===== src/rtl/ucc_pkg.sv =====
// rtl/ucc_pkg.sv - operation encoding shared by the universal counter cell and its users.
package ucc_pkg;

  typedef enum logic [2:0] {
    HOLD = 3'd0,
    UP   = 3'd1,
    DOWN = 3'd2,
    LOAD = 3'd3,
    SHL  = 3'd4,
    SHR  = 3'd5,
    CLR  = 3'd6,
    RSVD = 3'd7
  } mode_e;

endpackage


===== src/rtl/ucc_param.sv =====
// rtl/ucc_param.sv - parametrised universal counter / shift register with modulus wrap.
// Carry/borrow outputs are combinational so instances cascade into wider counters.
module ucc_param
  import ucc_pkg::*;
#(
  parameter int WIDTH   = 8,
  parameter int MODULUS = 2 ** WIDTH
) (
  input  logic             clk,
  input  logic             rst,
  input  mode_e            mode,
  input  logic             cen,
  input  logic             sin,
  input  logic [WIDTH-1:0] pin,
  output logic [WIDTH-1:0] q,
  output logic             tc_up,
  output logic             tc_dn,
  output logic             zero,
  output logic             sout,
  output logic             wrap
);

  localparam logic [WIDTH-1:0] MAXV = WIDTH'(MODULUS - 1);
  localparam logic [WIDTH-1:0] ONE  = WIDTH'(1);

  logic [WIDTH-1:0] q_q, q_d;
  logic             wrap_q, wrap_d;

  always_comb begin
    q_d    = q_q;
    wrap_d = 1'b0;
    case (mode)
      UP: begin
        if (cen) begin
          // Out-of-range values (left by LOAD) also fold back to zero.
          if (q_q >= MAXV) begin
            q_d    = '0;
            wrap_d = 1'b1;
          end else begin
            q_d = q_q + ONE;
          end
        end
      end
      DOWN: begin
        if (cen) begin
          if (q_q == '0) begin
            q_d    = MAXV;
            wrap_d = 1'b1;
          end else begin
            q_d = q_q - ONE;
          end
        end
      end
      LOAD:    q_d = pin;
      SHL:     q_d = {q_q[WIDTH-2:0], sin};
      SHR:     q_d = {sin, q_q[WIDTH-1:1]};
      CLR:     q_d = '0;
      default: q_d = q_q;
    endcase
  end

  always_ff @(posedge clk or posedge rst) begin
    if (rst) begin
      q_q    <= '0;
      wrap_q <= 1'b0;
    end else begin
      q_q    <= q_d;
      wrap_q <= wrap_d;
    end
  end

  assign q     = q_q;
  assign wrap  = wrap_q;
  assign zero  = (q_q == '0);
  assign tc_up = (mode == UP) && cen && (q_q >= MAXV);
  assign tc_dn = (mode == DOWN) && cen && (q_q == '0);
  assign sout  = (mode == SHL) ? q_q[WIDTH-1] : q_q[0];

endmodule


===== config.mk =====
export PLATFORM = ihp-sg13g2
export DESIGN_NAME = ucc_param
export DESIGN_NICKNAME = d
export VERILOG_FILES = /design/src/rtl/ucc_pkg.sv /design/src/rtl/ucc_param.sv
export SDC_FILE = /design/constraint.sdc
export NUM_CORES = 1
export LEC_CHECK = 0
export ABC_AREA = 1
export BUFFER_PORTS_ARGS = -buffer_cell sg13g2_buf_4
export CAP_MARGIN = 5
export CELL_PAD_IN_SITES_DETAIL_PLACEMENT = 1
export CELL_PAD_IN_SITES_GLOBAL_PLACEMENT = 2
export CORE_MARGIN = 17
export CORE_UTILIZATION = 27
export DETAILED_ROUTE_END_ITERATION = 16
export GPL_TIMING_DRIVEN = 0
export HOLD_SLACK_MARGIN = 0.03
export PLACE_DENSITY_LB_ADDON = 0.1
export REMOVE_ABC_BUFFERS = 1
export SYNTH_ARGS = -nofsm -noshare
export SYNTH_HDL_FRONTEND = slang
export SYNTH_SLANG_ARGS = --single-unit

===== constraint.sdc =====
create_clock -name clk -period 1 [get_ports clk]
set_input_delay 0.2 -clock clk [delete_from_list [all_inputs] [get_ports clk]]
set_output_delay 0.2 -clock clk [all_outputs]
set_load 0.05 [all_outputs]

### Word-level counts from Yosys, hierarchy flattened

Cells that the tools add are included.

* bits in registers: 9
* input port bits: 15
* output and inout port bits: 13
* word-level logic and storage cells: 31

* add/subtract/negate cells: 2
* order comparisons: 1
* eq/ne operators: 8
* mux-type cells: 11
* reductions and logical operators: 7

Operator list (count)
* 8-bit one-hot mux with 6 select lines: 1
* 8-bit two-way mux: 4
* 3-bit == test (second input constant): 3
* 8-bit by 1-bit adder with 8-bit output (second input constant): 1
* 8-bit greater-or-equal comparator (second input constant): 1
* 8-bit logical NOT: 1
* 8-bit by 1-bit subtractor with 8-bit output (second input constant): 1
* 3-bit by 2-bit == test with 1-bit output (second input constant): 2
* 6-bit nonzero test: 1
* 1-bit two-way mux: 5
* 1-bit logical AND: 4
* 2-bit != test (second input constant): 2
* 3-bit by 1-bit == test with 1-bit output (second input constant): 1
* 3-bit AND reduction: 1
* 1-bit one-hot mux with 2 select lines: 1

### Logic depth before layout (Yosys ltp)

Gate-level depths: netlist (run 1).

* depth after elaboration: 4
* depth in mapped cells: 12
* gate-level depth less buffers: 11

### Worst setup path after synthesis (run 1)

No wires, ideal clock.

* path type: reg2reg
* start point: register q_q[1] (netlist: q[1])
* end point: register wrap_q (netlist: wrap)
* setup time: 0.125 ns
* arrival: 1.442 ns
* required time: 0.875 ns
* path slack: -0.568 ns
* stages on the path, launching flop included: 7
* clock period less this slack: 1.568 ns
* path through: dfrbpq_1 -> nand3_1 -> nor3_1 -> nand4_1 -> nor2_1 -> nor2b_1 -> a21oi_1

* cells in the longest elaborated chain, start to end: 4
* elaborated cells on any way between the ends: 7
* those cells by class: order compare: 1; mux: 5; reduce/logical: 1

Ends and longest elaborated chain
* start, declared: RTL line ucc_param.sv:26 `logic [WIDTH-1:0] q_q, q_d;`
* start signal, assigned: RTL line ucc_param.sv:67 `q_q <= q_d;`
* 8-bit greater-or-equal comparator / 8-bit logical NOT (equally long branches): RTL line ucc_param.sv:36, ucc_param.sv:46
* 1-bit two-way mux (on tied branches): RTL line ucc_param.sv:36, ucc_param.sv:46
* 1-bit two-way mux (on tied branches): RTL line ucc_param.sv:34, ucc_param.sv:45
* 1-bit one-hot mux with 2 select lines (*): RTL line ucc_param.sv:32 `case (mode)`
* named net wrap_d: RTL line ucc_param.sv:27 `logic wrap_q, wrap_d;`
* end signal, assigned: RTL line ucc_param.sv:68 `wrap_q <= wrap_d;`
* end, declared: RTL line ucc_param.sv:27

Mark *: on every way through the listed nets, which the timed path passes. The rest lies on a longest branch.
A chain may end at the register's enable or synchronous reset.

### Final worst setup path (run 1)

* start point: register q_q[2] (netlist: q[2])
* end point: output port tc_up

* cells in the longest elaborated chain, start to end: 2

Ends and longest elaborated chain
* 8-bit greater-or-equal comparator: RTL line ucc_param.sv:75 `assign tc_up = (mode == UP) && cen && (q_q >= MAXV);`
* 1-bit logical AND: RTL line ucc_param.sv:75
* end, declared: RTL line ucc_param.sv:16 `output logic tc_up,`

Every way passes these cells.

==> parameters.txt, run 1 <==
Parameter                              Value

Status
  Run status ... finished with violations
  Violated checks ... negative setup slack

STA
  Hold Violations, Final ... 0
  Relative slew slack ... 87.9%
  Peak Freq ... 745 MHz
  Setup-failing EPs final ... 8
  Final period util ... 134%
  Actual transition at the worst max-transition pin ... 0.304 ns
  Final setup margin ... -0.342 ns
  Worst Hold Margin ... 0.256 ns
  Max-fanout violation count ... 0
  Skew final ... 0.00538 ns
  Setup TNS after final layout ... -1.85 ns
  Number of pins with negative max-slew slack in the final report ... 0
  Min Tclk post-route ... 1.34 ns
  Unrepaired setup endpoints after global routing ... yes

Routing
  Via density per instance ... 5.49
  Routed wire length per instance ... 24.1 µm
  Detailed router's first-iteration violation count ... 43
  First-pass iteration count of the detailed router ... 4
  Vias after detailed routing ... 1,077
  DRC violations left ... 0
  Total length of routed wires ... 4730 µm
  Final antenna-violating net count ... 0

Pwr
  Cell area power density ... 862 nW/µm²
  Leakage power of the design ... 181 nW
  Worst voltage drop across the vdd grid ... 5.87 mV

Finish
  Post-layout nets ... 212
  Antenna diodes ... 0
  Fillers ... 421
  Share of layout cells above drive strength 1 ... 32.7%
  Signed area change from the synthesized netlist to the final layout ... 53.8%
  Area occupied by multi-input gates ... 974 µm²
  Register area ... 450 µm²

Floorplan
  Die Wd ... 109 µm
  Core ar. ... 5310 µm²
  Die Footprint ... 11,800 µm²
  Tap Cells ... 0
  Effective utilization at floorplan ... 28.3%
  Number of core rows ... 19
  Vertical extent of the die ... 109 µm
  Count of boundary I/O pins ... 28

Clocking
  Clock transition at the registers of the reported paths ... 0.05 ns
  # hold bufs at CTS ... 0
  CTS max path bufs ... 2
  Clock buffers created by TritonCTS ... 3
  Clock insertion delay at the later pin of the skew report ... 0.18 ns
  Clock H-tree levels ... 1
  Master cell of the clock root buffer ... buf_4
  Clock sinks ... 9
  TritonCTS clock tree ... done

Placed design
  Routability congestion estimate ... 0.495
  Estimated wirelength of the detail-placed design ... 3270 µm
  Count of input and output buffers ... 27

Global routing
  Gr usage total ... 5.53%
  Aggregate global routing overflow ... 0
  First-pass GRT wire length ... 7210 µm
  Antenna violations before repair ... 0
  Pin count of the biggest net entering global routing ... 9
  Via count of the first global-routing pass ... 1,163

Setup path
  CP arrival ... 1.14 ns
  Worst Setup End Kind ... primary output
  Worst setup SP type ... register
  Worst Path Required ... 0.80 ns
  Critical Path Fanout Max ... 3
  Startpoint-to-endpoint class of the critical path ... register to primary output

Synth
  Post-synthesis cell type count ... 23
  Count of warnings emitted by yosys ... 1
  #FFs+latches synth ... 9
  Cell area after synthesis ... 1500 µm²
  Syn Area/Cell ... 11.5 µm²
  Cell count after synthesis ... 131
  Register area share after synthesis ... 29.4%

Job
  Number of maximum-capacitance constraint violations ... 0

Hold path
  Classification of the worst-slack hold path ... input pin to async pin
-- path summary, 6_finish.rpt --
path,from,to,slack (ns),cells past startpoint
setup / recovery,q[2]$_DFFE_PP0P_,tc_up,-0.34,6
hold / removal,rst,wrap$_DFF_PP0_,0.26,2
setup reg to reg,q[2]$_DFFE_PP0P_,q[7]$_DFFE_PP0P_,-0.25,11
hold reg to reg,q[2]$_DFFE_PP0P_,q[2]$_DFFE_PP0P_,0.35,2
max in group asynchronous,rst,q[5]$_DFFE_PP0P_,0.42,3
min in group clk,pin[4],q[4]$_DFFE_PP0P_,0.33,5
-- cells by family after synthesis --
group                  Yosys count  share of synthesized area (%)
AND/OR/NAND/NOR                 72                           39.9
AO/OA/AOI/OAI                   25                           16.4
buffers and inverters           20                           9.19
flip-flops                       9                           29.4
XOR/XNOR                         4                           3.87
multiplexers                     1                           1.21
-- state kept, by name, summed over array words and instances (netlist names) --
name and flops:
wrap 1, q 8
-- area by class of cell --
cell class / count / share of cell area [%]
Clock buffer: 3 / 1.89
Clock inverter: 1 / 0.236
Inverter: 19 / 5.11
Multi-Input combinational cell: 102 / 42.2
Sequential cell: 9 / 19.5
Timing Repair Buffer: 62 / 31.1
-- per-stage QoR --
stage / power [W] / instance area [µm²] / worst slack, ns / std cells / utilization (%)
final: 0.00199 / 2310 / -0.342 / 196 / 43.5
after global routing: 0.00212 / 2310 / -0.453 / 196 / 43.5
after floorplan: 0.00130 / 1480 / -0.568 / 130 / -
after detailed placement: 0.00160 / 1890 / -0.543 / 160 / 35.6
after CTS: 0.00193 / 2170 / -0.323 / 183 / 40.8
after global placement: 0.00159 / 1870 / -0.469 / 157 / 35.2
-- power by group --
group          switching, W  total, W  internal (W)
combinational      0.000616   0.00104      0.000420
clock              0.000106  0.000220      0.000114
sequential        0.0000821  0.000733      0.000651
total              0.000804   0.00199       0.00118
-- cell usage in the layout, fill, tap and decap left out, types with 2 or more instances in the layout --
master / n
inv_2: 5
nand4_1: 2
nand2_1: 29
dfrbpq_2: 5
nor2_1: 7
dfrbpq_1: 4
buf_4: 30
nor2b_2: 2
inv_1: 14
buf_2: 3
nand3_1: 13
buf_1: 28
a22oi_1: 8
nor3_2: 3
nor2b_1: 3
xnor2_1: 4
nand2_2: 3
buf_8: 4
a21oi_1: 8
o21ai_1: 7
nor2_2: 7
-- synthesized netlist by cell type --
master / number / area, µm²
a21oi_1: 9 / 81.6
mux2_1: 1 / 18.1
nor2b_2: 1 / 12.7
inv_2: 3 / 21.8
and3_1: 1 / 12.7
buf_8: 1 / 23.6
a221oi_1: 1 / 14.5
nor2b_1: 4 / 36.3
nor2_1: 13 / 94.3
a22oi_1: 8 / 86.8
nand3_1: 13 / 118
dfrbpq_1: 9 / 441
nand2_2: 1 / 10.9
nor2_2: 1 / 10.9
nor3_2: 1 / 16.3
nand3b_1: 1 / 12.7
nand4_1: 2 / 21.8
inv_1: 15 / 81.6
xnor2_1: 4 / 58.1
inv_4: 1 / 10.9
nor3_1: 3 / 27.2
nand2_1: 31 / 225
o21ai_1: 7 / 63.5
-- worst max-delay path, cell delays in order, from the launching register on --
cell and delay (ns):
dfrbpq_2 0.20, buf_2 0.08, nand3_1 0.15, nor3_2 0.13, nand4_1 0.17, nor2_2 0.12
buf_8 0.11
-- repair_timing --
item                       in CTS  in global routing
setup endpoints to repair      13                 13
pin swaps                      13                 16
gates resized for setup        17                 13
cloned                          0                  0
setup buffers                  22                 23
-- layer usage --
metal   wire (µm)  GRT usage [%]  vias up  share of wire [%]
Metal5          0              0        -                  0
Metal4         35              0        0               0.74
Metal3       2230           9.13        8                 47
Metal2       2470           13.6      494                 52
Metal1          -              -      575                  -
No activity file was read; power rests on OpenSTA's default activity.
==> run 2: changes to the inputs <==
--- a/config.mk
+++ b/config.mk
@@ -6,7 +6,7 @@
 export NUM_CORES = 1
 export LEC_CHECK = 0
 export ABC_AREA = 1
-export BUFFER_PORTS_ARGS = -buffer_cell sg13g2_buf_4
+export BUFFER_PORTS_ARGS = -buffer_cell sg13g2_buf_2
 export CAP_MARGIN = 5
 export CELL_PAD_IN_SITES_DETAIL_PLACEMENT = 1
 export CELL_PAD_IN_SITES_GLOBAL_PLACEMENT = 2
==> run 2 against run 1 <==
  * The run still ends with negative setup slack unresolved
  * Cell count rose by 3.1%
  * Sequential power fell by 0.5%
  * Final area rose by 0.71%
  * Maximum frequency rose by 4.0%
  * Critical endpoint is now tc_dn
  * Largest cell class unchanged
  * Worst hold slack got worse by 0.0098 ns
  * Combinational power barely moved
  * Via count rose by 5.6%
  * Utilization rose by 0.31 points
  * Setup slack improved by 0.051 ns
  * Highest routed layer is now Metal5
  * Non-clock buffer count rose by 6
==> parameters.txt, run 2 (same netlist as run 1, synthesis figures left out) <==
Parameter                              Value

Clocking
  Clock insertion delay at the later pin of the skew report ... 0.18 ns
  TritonCTS clock tree ... done
  Clock sinks ... 9
  Clock transition at the registers of the reported paths ... 0.05 ns
  Clock H-tree levels ... 1
  Clock buffers created by TritonCTS ... 3
  # hold bufs at CTS ... 0
  Master cell of the clock root buffer ... buf_4
  CTS max path bufs ... 2

Routing
  First-pass iteration count of the detailed router ... 4
  Detailed router's first-iteration violation count ... 56
  Vias after detailed routing ... 1,137
  Via density per instance ... 5.63
  Routed wire length per instance ... 24.3 µm
  Final antenna-violating net count ... 0
  DRC violations left ... 0
  Total length of routed wires ... 4900 µm

Floorplan
  Tap Cells ... 0
  Number of core rows ... 19
  Effective utilization at floorplan ... 28.3%
  Die Footprint ... 11,800 µm²
  Die Wd ... 109 µm
  Vertical extent of the die ... 109 µm
  Core ar. ... 5310 µm²
  Count of boundary I/O pins ... 28

Global routing
  Antenna violations before repair ... 0
  Aggregate global routing overflow ... 0
  Gr usage total ... 5.58%
  Via count of the first global-routing pass ... 1,126
  First-pass GRT wire length ... 7340 µm
  Pin count of the biggest net entering global routing ... 9

STA
  Setup-failing EPs final ... 10
  Hold Violations, Final ... 0
  Unrepaired setup endpoints after global routing ... yes
  Min Tclk post-route ... 1.29 ns
  Max-fanout violation count ... 0
  Setup TNS after final layout ... -1.32 ns
  Final setup margin ... -0.291 ns
  Number of pins with negative max-slew slack in the final report ... 0
  Actual transition at the worst max-transition pin ... 0.264 ns
  Skew final ... 0.00502 ns
  Final period util ... 129%
  Relative slew slack ... 89.5%
  Peak Freq ... 775 MHz

Job
  Number of maximum-capacitance constraint violations ... 0

Pwr
  Switching power share of the total ... 41.9%
  Relative contribution of the clock network to total power ... 11.2%
  Worst voltage drop across the vdd grid ... 4.89 mV
  Sequential fraction of design power ... 36.8%
  Net switching power ... 0.000830 W
  P_int ... 0.00115 W
  Total power of the final layout ... 0.00198 W
  Leakage power of the design ... 175 nW
  Relative contribution of combinational cells to total power ... 52.0%
  Cell area power density ... 852 nW/µm²

Finish
  Post-route design area ... 2320 µm²
  Flip-flop count of the largest register, all copies and words added ... 8
  Share of layout cells above drive strength 1 ... 35.6%
  Most common cell after layout, fill and taps aside ... buf_1
  Antenna diodes ... 0
  Post-layout nets ... 218
  Leading cell types in the layout, fill and taps excluded ... 34 x buf_1, 25 x nand2_1, 22 x buf_2, 13 x inv_1, 13 x nand3_1
  Signed area change from the synthesized netlist to the final layout ... 54.9%

Setup path
  Buffers and inverters on the worst path ... 2
  Startpoint-to-endpoint class of the critical path ... register to primary output
  Critical Path Fanout Max ... 4
  Largest stage delay, worst path ... 0.20 ns
  Top delay family on crit path ... simple AND/OR/NAND/NOR gates
  Worst Setup End Kind ... primary output
  Worst Path Required ... 0.80 ns
  CP arrival ... 1.09 ns
  Worst setup SP type ... register
  Critical path, cell by cell ... nor2_2, nand3_1, nor3_2, nand3_1, buf_4, nor2_2, buf_8
  Slowest library cell on the worst path ... dfrbpq_2

Placed design
  Estimated wirelength of the detail-placed design ... 3240 µm
  Count of input and output buffers ... 27
  Placed Area ... 1740 µm²
  Routability congestion estimate ... 0.497

Hold path
  Classification of the worst-slack hold path ... input pin to async pin

Status
  Violated checks ... negative setup slack
  Run status ... finished with violations
[run 2: layout make-up]
type,count,area [µm²]
flip-flops and latches,9,450
inverters,19,127
repair buffers,68,693
clock buffers,3,43.5
multi-input cells,102,1010
fillers,438,2980
clock inverters,1,5.44
[run 2: final timing paths]
path                       slack [ns]             start          endpoint  depth (start not counted)
max reg2reg                     -0.23  q[0]$_DFFE_PP0P_  q[7]$_DFFE_PP0P_                         11
min reg2reg                      0.35  q[3]$_DFFE_PP0P_  q[3]$_DFFE_PP0P_                          2
min in group clk                 0.33            pin[4]  q[4]$_DFFE_PP0P_                          5
max in group asynchronous        0.43               rst  q[4]$_DFFE_PP0P_                          3
min                              0.25               rst    wrap$_DFF_PP0_                          2
max                             -0.29  q[0]$_DFFE_PP0P_             tc_dn                          7
[run 2: stage by stage]
stage                     hold slack (ns)  std cells  utilization (%)  setup slack [ns]
final                               0.246        202             43.8            -0.291
after CTS                           0.256        182             38.4            -0.328
after detailed placement            0.379        160             32.8            -0.542
after global placement              0.376        157             32.4            -0.479
after global routing                0.261        202             43.8            -0.370
after floorplan                     0.399        130                -            -0.568
[run 2: power groups by stage]
stage	combinational (W)	clock (W)	sequential, W
6_report	0.00103	0.000222	0.000729
3_3_place_gp	0.000747	0	0.000771
2_1_floorplan	0.000375	0	0.000925
3_5_place_dp	0.000777	0	0.000760
5_1_grt	0.00113	0.000240	0.000739
4_1_cts	0.000915	0.000228	0.000733
[run 2: worst reg2reg max path: stages, from the launching register on]
cell and delay, ns:
dfrbpq_2 0.20, nor2_2 0.07, nand3_1 0.13, nor3_2 0.14, nand3_1 0.10, buf_4 0.10, buf_1 0.08, buf_2 0.08
nand2_2 0.03, nand2_2 0.04, nor2b_2 0.08, nor2b_2 0.04
[run 2: metal layers]
layer	track usage, %	routed length, µm	up-vias
Metal3	8.86	2120	20
Metal4	0	157	2
Metal1	-	-	590
Metal5	0	7	-
Metal2	14.2	2620	525
[run 2: repair_timing]
| action | CTS | global route |
|---|---|---|
| hold endpoints to repair | 0 | 0 |
| endpoints found under the setup margin | 13 | 13 |
| pin swaps | 9 | 20 |
| gates resized for setup | 25 | 27 |
| setup buffers | 27 | 25 |
==> run 3: changes to the inputs <==
--- a/config.mk
+++ b/config.mk
@@ -5,13 +5,12 @@
 export SDC_FILE = /design/constraint.sdc
 export NUM_CORES = 1
 export LEC_CHECK = 0
-export ABC_AREA = 1
 export BUFFER_PORTS_ARGS = -buffer_cell sg13g2_buf_2
 export CAP_MARGIN = 5
 export CELL_PAD_IN_SITES_DETAIL_PLACEMENT = 1
 export CELL_PAD_IN_SITES_GLOBAL_PLACEMENT = 2
 export CORE_MARGIN = 17
-export CORE_UTILIZATION = 27
+export CORE_UTILIZATION = 29
 export DETAILED_ROUTE_END_ITERATION = 16
 export GPL_TIMING_DRIVEN = 0
 export HOLD_SLACK_MARGIN = 0.03
==> run 3 against run 2 <==
  * Count of clock-buffer cells in the layout unchanged
  * Clock skew decreased by 0.0039 ns
  * First-iteration DRC count decreased by 16%
  * Highest routed layer unchanged
  * Clock power about the same
  * Setup slack got worse by 0.064 ns
  * Die area increased by 11%
  * Via count increased by 24%
  * Total power increased by 5.8%
  * The run still ends with negative setup slack unresolved
  * Non-clock buffer count increased by 27
  * Combinational power increased by 15%
==> parameters.txt, run 3 <==
Parameter                              Value

Setup path
  Startpoint of the most critical register-to-register path ... q[0]$_DFFE_PP0P_
  Largest stage delay, worst path ... 0.20 ns
  Most prevalent standard cell on the critical path ... buf_8
  Reg-to-reg setup timing slack ... -0.26 ns
  Slowest library cell on the worst path ... dfrbpq_2
  Top delay family on crit path ... simple AND/OR/NAND/NOR gates
  Critical path, cell by cell ... buf_8, nor4_2, nand4_1, or2_1, nor3_2, buf_8
  CP startpoint ... q[0]$_DFFE_PP0P_
  Buffers and inverters on the worst path ... 2
  Startpoint-to-endpoint class of the critical path ... register to primary output
  Worst setup SP type ... register
  CP arrival ... 1.16 ns
  Critical Path Fanout Max ... 2
  Worst Setup End Kind ... primary output
  Worst Path Required ... 0.80 ns

Synth
  Post-synthesis compound-gate area fraction ... 26.5%
  Post-synthesis cell type count ... 28
  Basic-gate share of the synthesized area counting and, or, nand and nor cells ... 34.8%
  Cell type with the largest total area after synthesis ... dfrbpq_1
  Main combinational cell family by area after synthesis ... simple AND/OR/NAND/NOR gates
  Syn Area/Cell ... 12.3 µm²
  Share of Yosys cell area claimed by the top area cell type ... 23.5%
  Post-synthesis mux area share ... 3.87%
  Most repeated cell in the gate-level netlist after synthesis ... o21ai_1
  Main area contributors after synthesis ... dfrbpq_1 23%, a22oi_1 6.9%, o21ai_1 6.8%
  Register area share after synthesis ... 23.5%
  Ys flop type ... dfrbpq_1
  Cell count after synthesis ... 153
  Cell area after synthesis ... 1880 µm²
  #FFs+latches synth ... 9
  Count of warnings emitted by yosys ... 1
  Parity-gate share of the synthesized area counting xor and xnor cells ... 0.773%
  Synth cell count leaders ... 14 x o21ai_1, 12 x a22oi_1, 12 x nand2_1, 12 x nand3_1

STA
  Max-fanout violation count ... 0
  Relative slew slack ... 88.5%
  Number of pins with negative max-slew slack in the final report ... 0
  Unrepaired setup endpoints after global routing ... yes
  Skew final ... 0.00108 ns
  Final setup margin ... -0.355 ns
  Actual transition at the worst max-transition pin ... 0.288 ns
  Min Tclk post-route ... 1.36 ns
  Final period util ... 136%
  Setup-failing EPs final ... 10
  Hold Violations, Final ... 0
  Peak Freq ... 738 MHz

Clocking
  Clock buffers created by TritonCTS ... 3
  Clock H-tree levels ... 1
  Clock sinks ... 9
  TritonCTS clock tree ... done
  Clock transition at the registers of the reported paths ... 0.05 ns
  Master cell of the clock root buffer ... buf_4
  CTS max path bufs ... 2
  Clock insertion delay at the later pin of the skew report ... 0.17 ns

Floorplan
  Die Footprint ... 13,100 µm²
  Die Wd ... 114 µm
  Core ar. ... 6060 µm²
  Number of core rows ... 20
  Tap Cells ... 0
  Vertical extent of the die ... 114 µm
  Count of boundary I/O pins ... 28
  Effective utilization at floorplan ... 31.0%

Placed design
  Count of input and output buffers ... 27
  Placement-stage worst setup slack ... -0.744 ns
  Estimated wirelength of the detail-placed design ... 4250 µm
  Routability congestion estimate ... 0.488

Finish
  Most common cell after layout, fill and taps aside ... buf_1
  Post-layout nets ... 256
  Leading cell types in the layout, fill and taps excluded ... 43 x buf_1, 28 x buf_2, 14 x o21ai_1, 13 x buf_8
  Flip-flop count of the largest register, all copies and words added ... 8
  Signed area change from the synthesized netlist to the final layout ... 58.0%
  Antenna diodes ... 0
  Share of layout cells above drive strength 1 ... 31.3%
  Utilization after layout ... 49.0%

Global routing
  First-pass GRT wire length ... 9250 µm
  Antenna violations before repair ... 0
  Pin count of the biggest net entering global routing ... 9
  Via count of the first global-routing pass ... 1,415
  Gr usage total ... 6.50%
  Aggregate global routing overflow ... 0

Routing
  Via density per instance ... 5.86
  DRC violations left ... 0
  First-pass iteration count of the detailed router ... 4
  Detailed router's first-iteration violation count ... 47
  Routed wire length per instance ... 26.2 µm
  Total length of routed wires ... 6290 µm
  Final antenna-violating net count ... 0
  Vias after detailed routing ... 1,407

Job
  Number of maximum-capacitance constraint violations ... 0

Pwr
  Total power of the final layout ... 0.00210 W
  Leakage power of the design ... 190 nW
  Worst voltage drop across the vdd grid ... 7.04 mV
  Cell area power density ... 707 nW/µm²

Hold path
  Classification of the worst-slack hold path ... input pin to async pin

Status
  Violated checks ... negative setup slack
  Run status ... finished with violations
[run 3: changes by cell type after synthesis, moves of 4 or more]
cell / previous run / this run
buf_2: 0 / 5
nand2b_1: 0 / 8
nand2_1: 31 / 12
a21o_1: 0 / 6
buf_1: 0 / 5
inv_1: 15 / 9
nor3_1: 3 / 7
a221oi_1: 1 / 5
a22oi_1: 8 / 12
o21ai_1: 7 / 14
[run 3: worst paths after layout]
kind / end / depth (start not counted)
min reg2reg: q[7]$_DFFE_PP0P_ / 3
max in group asynchronous: q[3]$_DFFE_PP0P_ / 3
min in group clk: q[2]$_DFFE_PP0P_ / 3
min: q[6]$_DFFE_PP0P_ / 2
max: tc_dn / 6
max reg2reg: wrap$_DFF_PP0_ / 9
[run 3: layout make-up]
class / instances / area (µm²)
clock inverter: 1 / 5.44
multi-input combinational: 123 / 1300
sequential: 9 / 448
inverter: 9 / 49.0
fill: 467 / 3090
clock buffer: 3 / 43.5
timing repair buffer: 95 / 1120
[run 3: repair_timing]
action | CTS | global route
gates resized for setup | 44 | 28
hold buffers | 0 | 0
endpoints found under the setup margin | 14 | 15
setup buffers | 31 | 29
pin swaps | 8 | 13
[run 3: cells by family after synthesis]
kind of cell	after synthesis
buf+inv	21
flops	9
compound gates	47
simple gates	71
mux	4
xor+xnor	1
[run 3: where the power goes]
group	internal, W	total (W)	switching (W)
logic	0.000506	0.00118	0.000675
clock network	0.000114	0.000223	0.000109
registers	0.000632	0.000693	0.0000605
total	0.00125	0.00210	0.000845
[run 3: metal layers]
layer	routed length, µm	GRT usage, %
Metal5	3	0
Metal4	38	0
Metal3	2700	10.6
Metal2	3560	16.0
[run 3: through the flow]
| step | instances | TNS, ns | instance area, µm² | hold slack (ns) |
|---|---|---|---|---|
| 6_report | 240 | -1.94 | 2970 | 0.236 |
| 5_1_grt | 240 | -2.62 | 2970 | 0.232 |
| 4_1_cts | 217 | -2.67 | 2570 | 0.233 |
| 3_5_place_dp | 186 | -7.00 | 2100 | 0.384 |
| 3_3_place_gp | 168 | -6.32 | 1970 | 0.419 |
| 2_1_floorplan | 141 | -3.10 | 1730 | 0.340 |
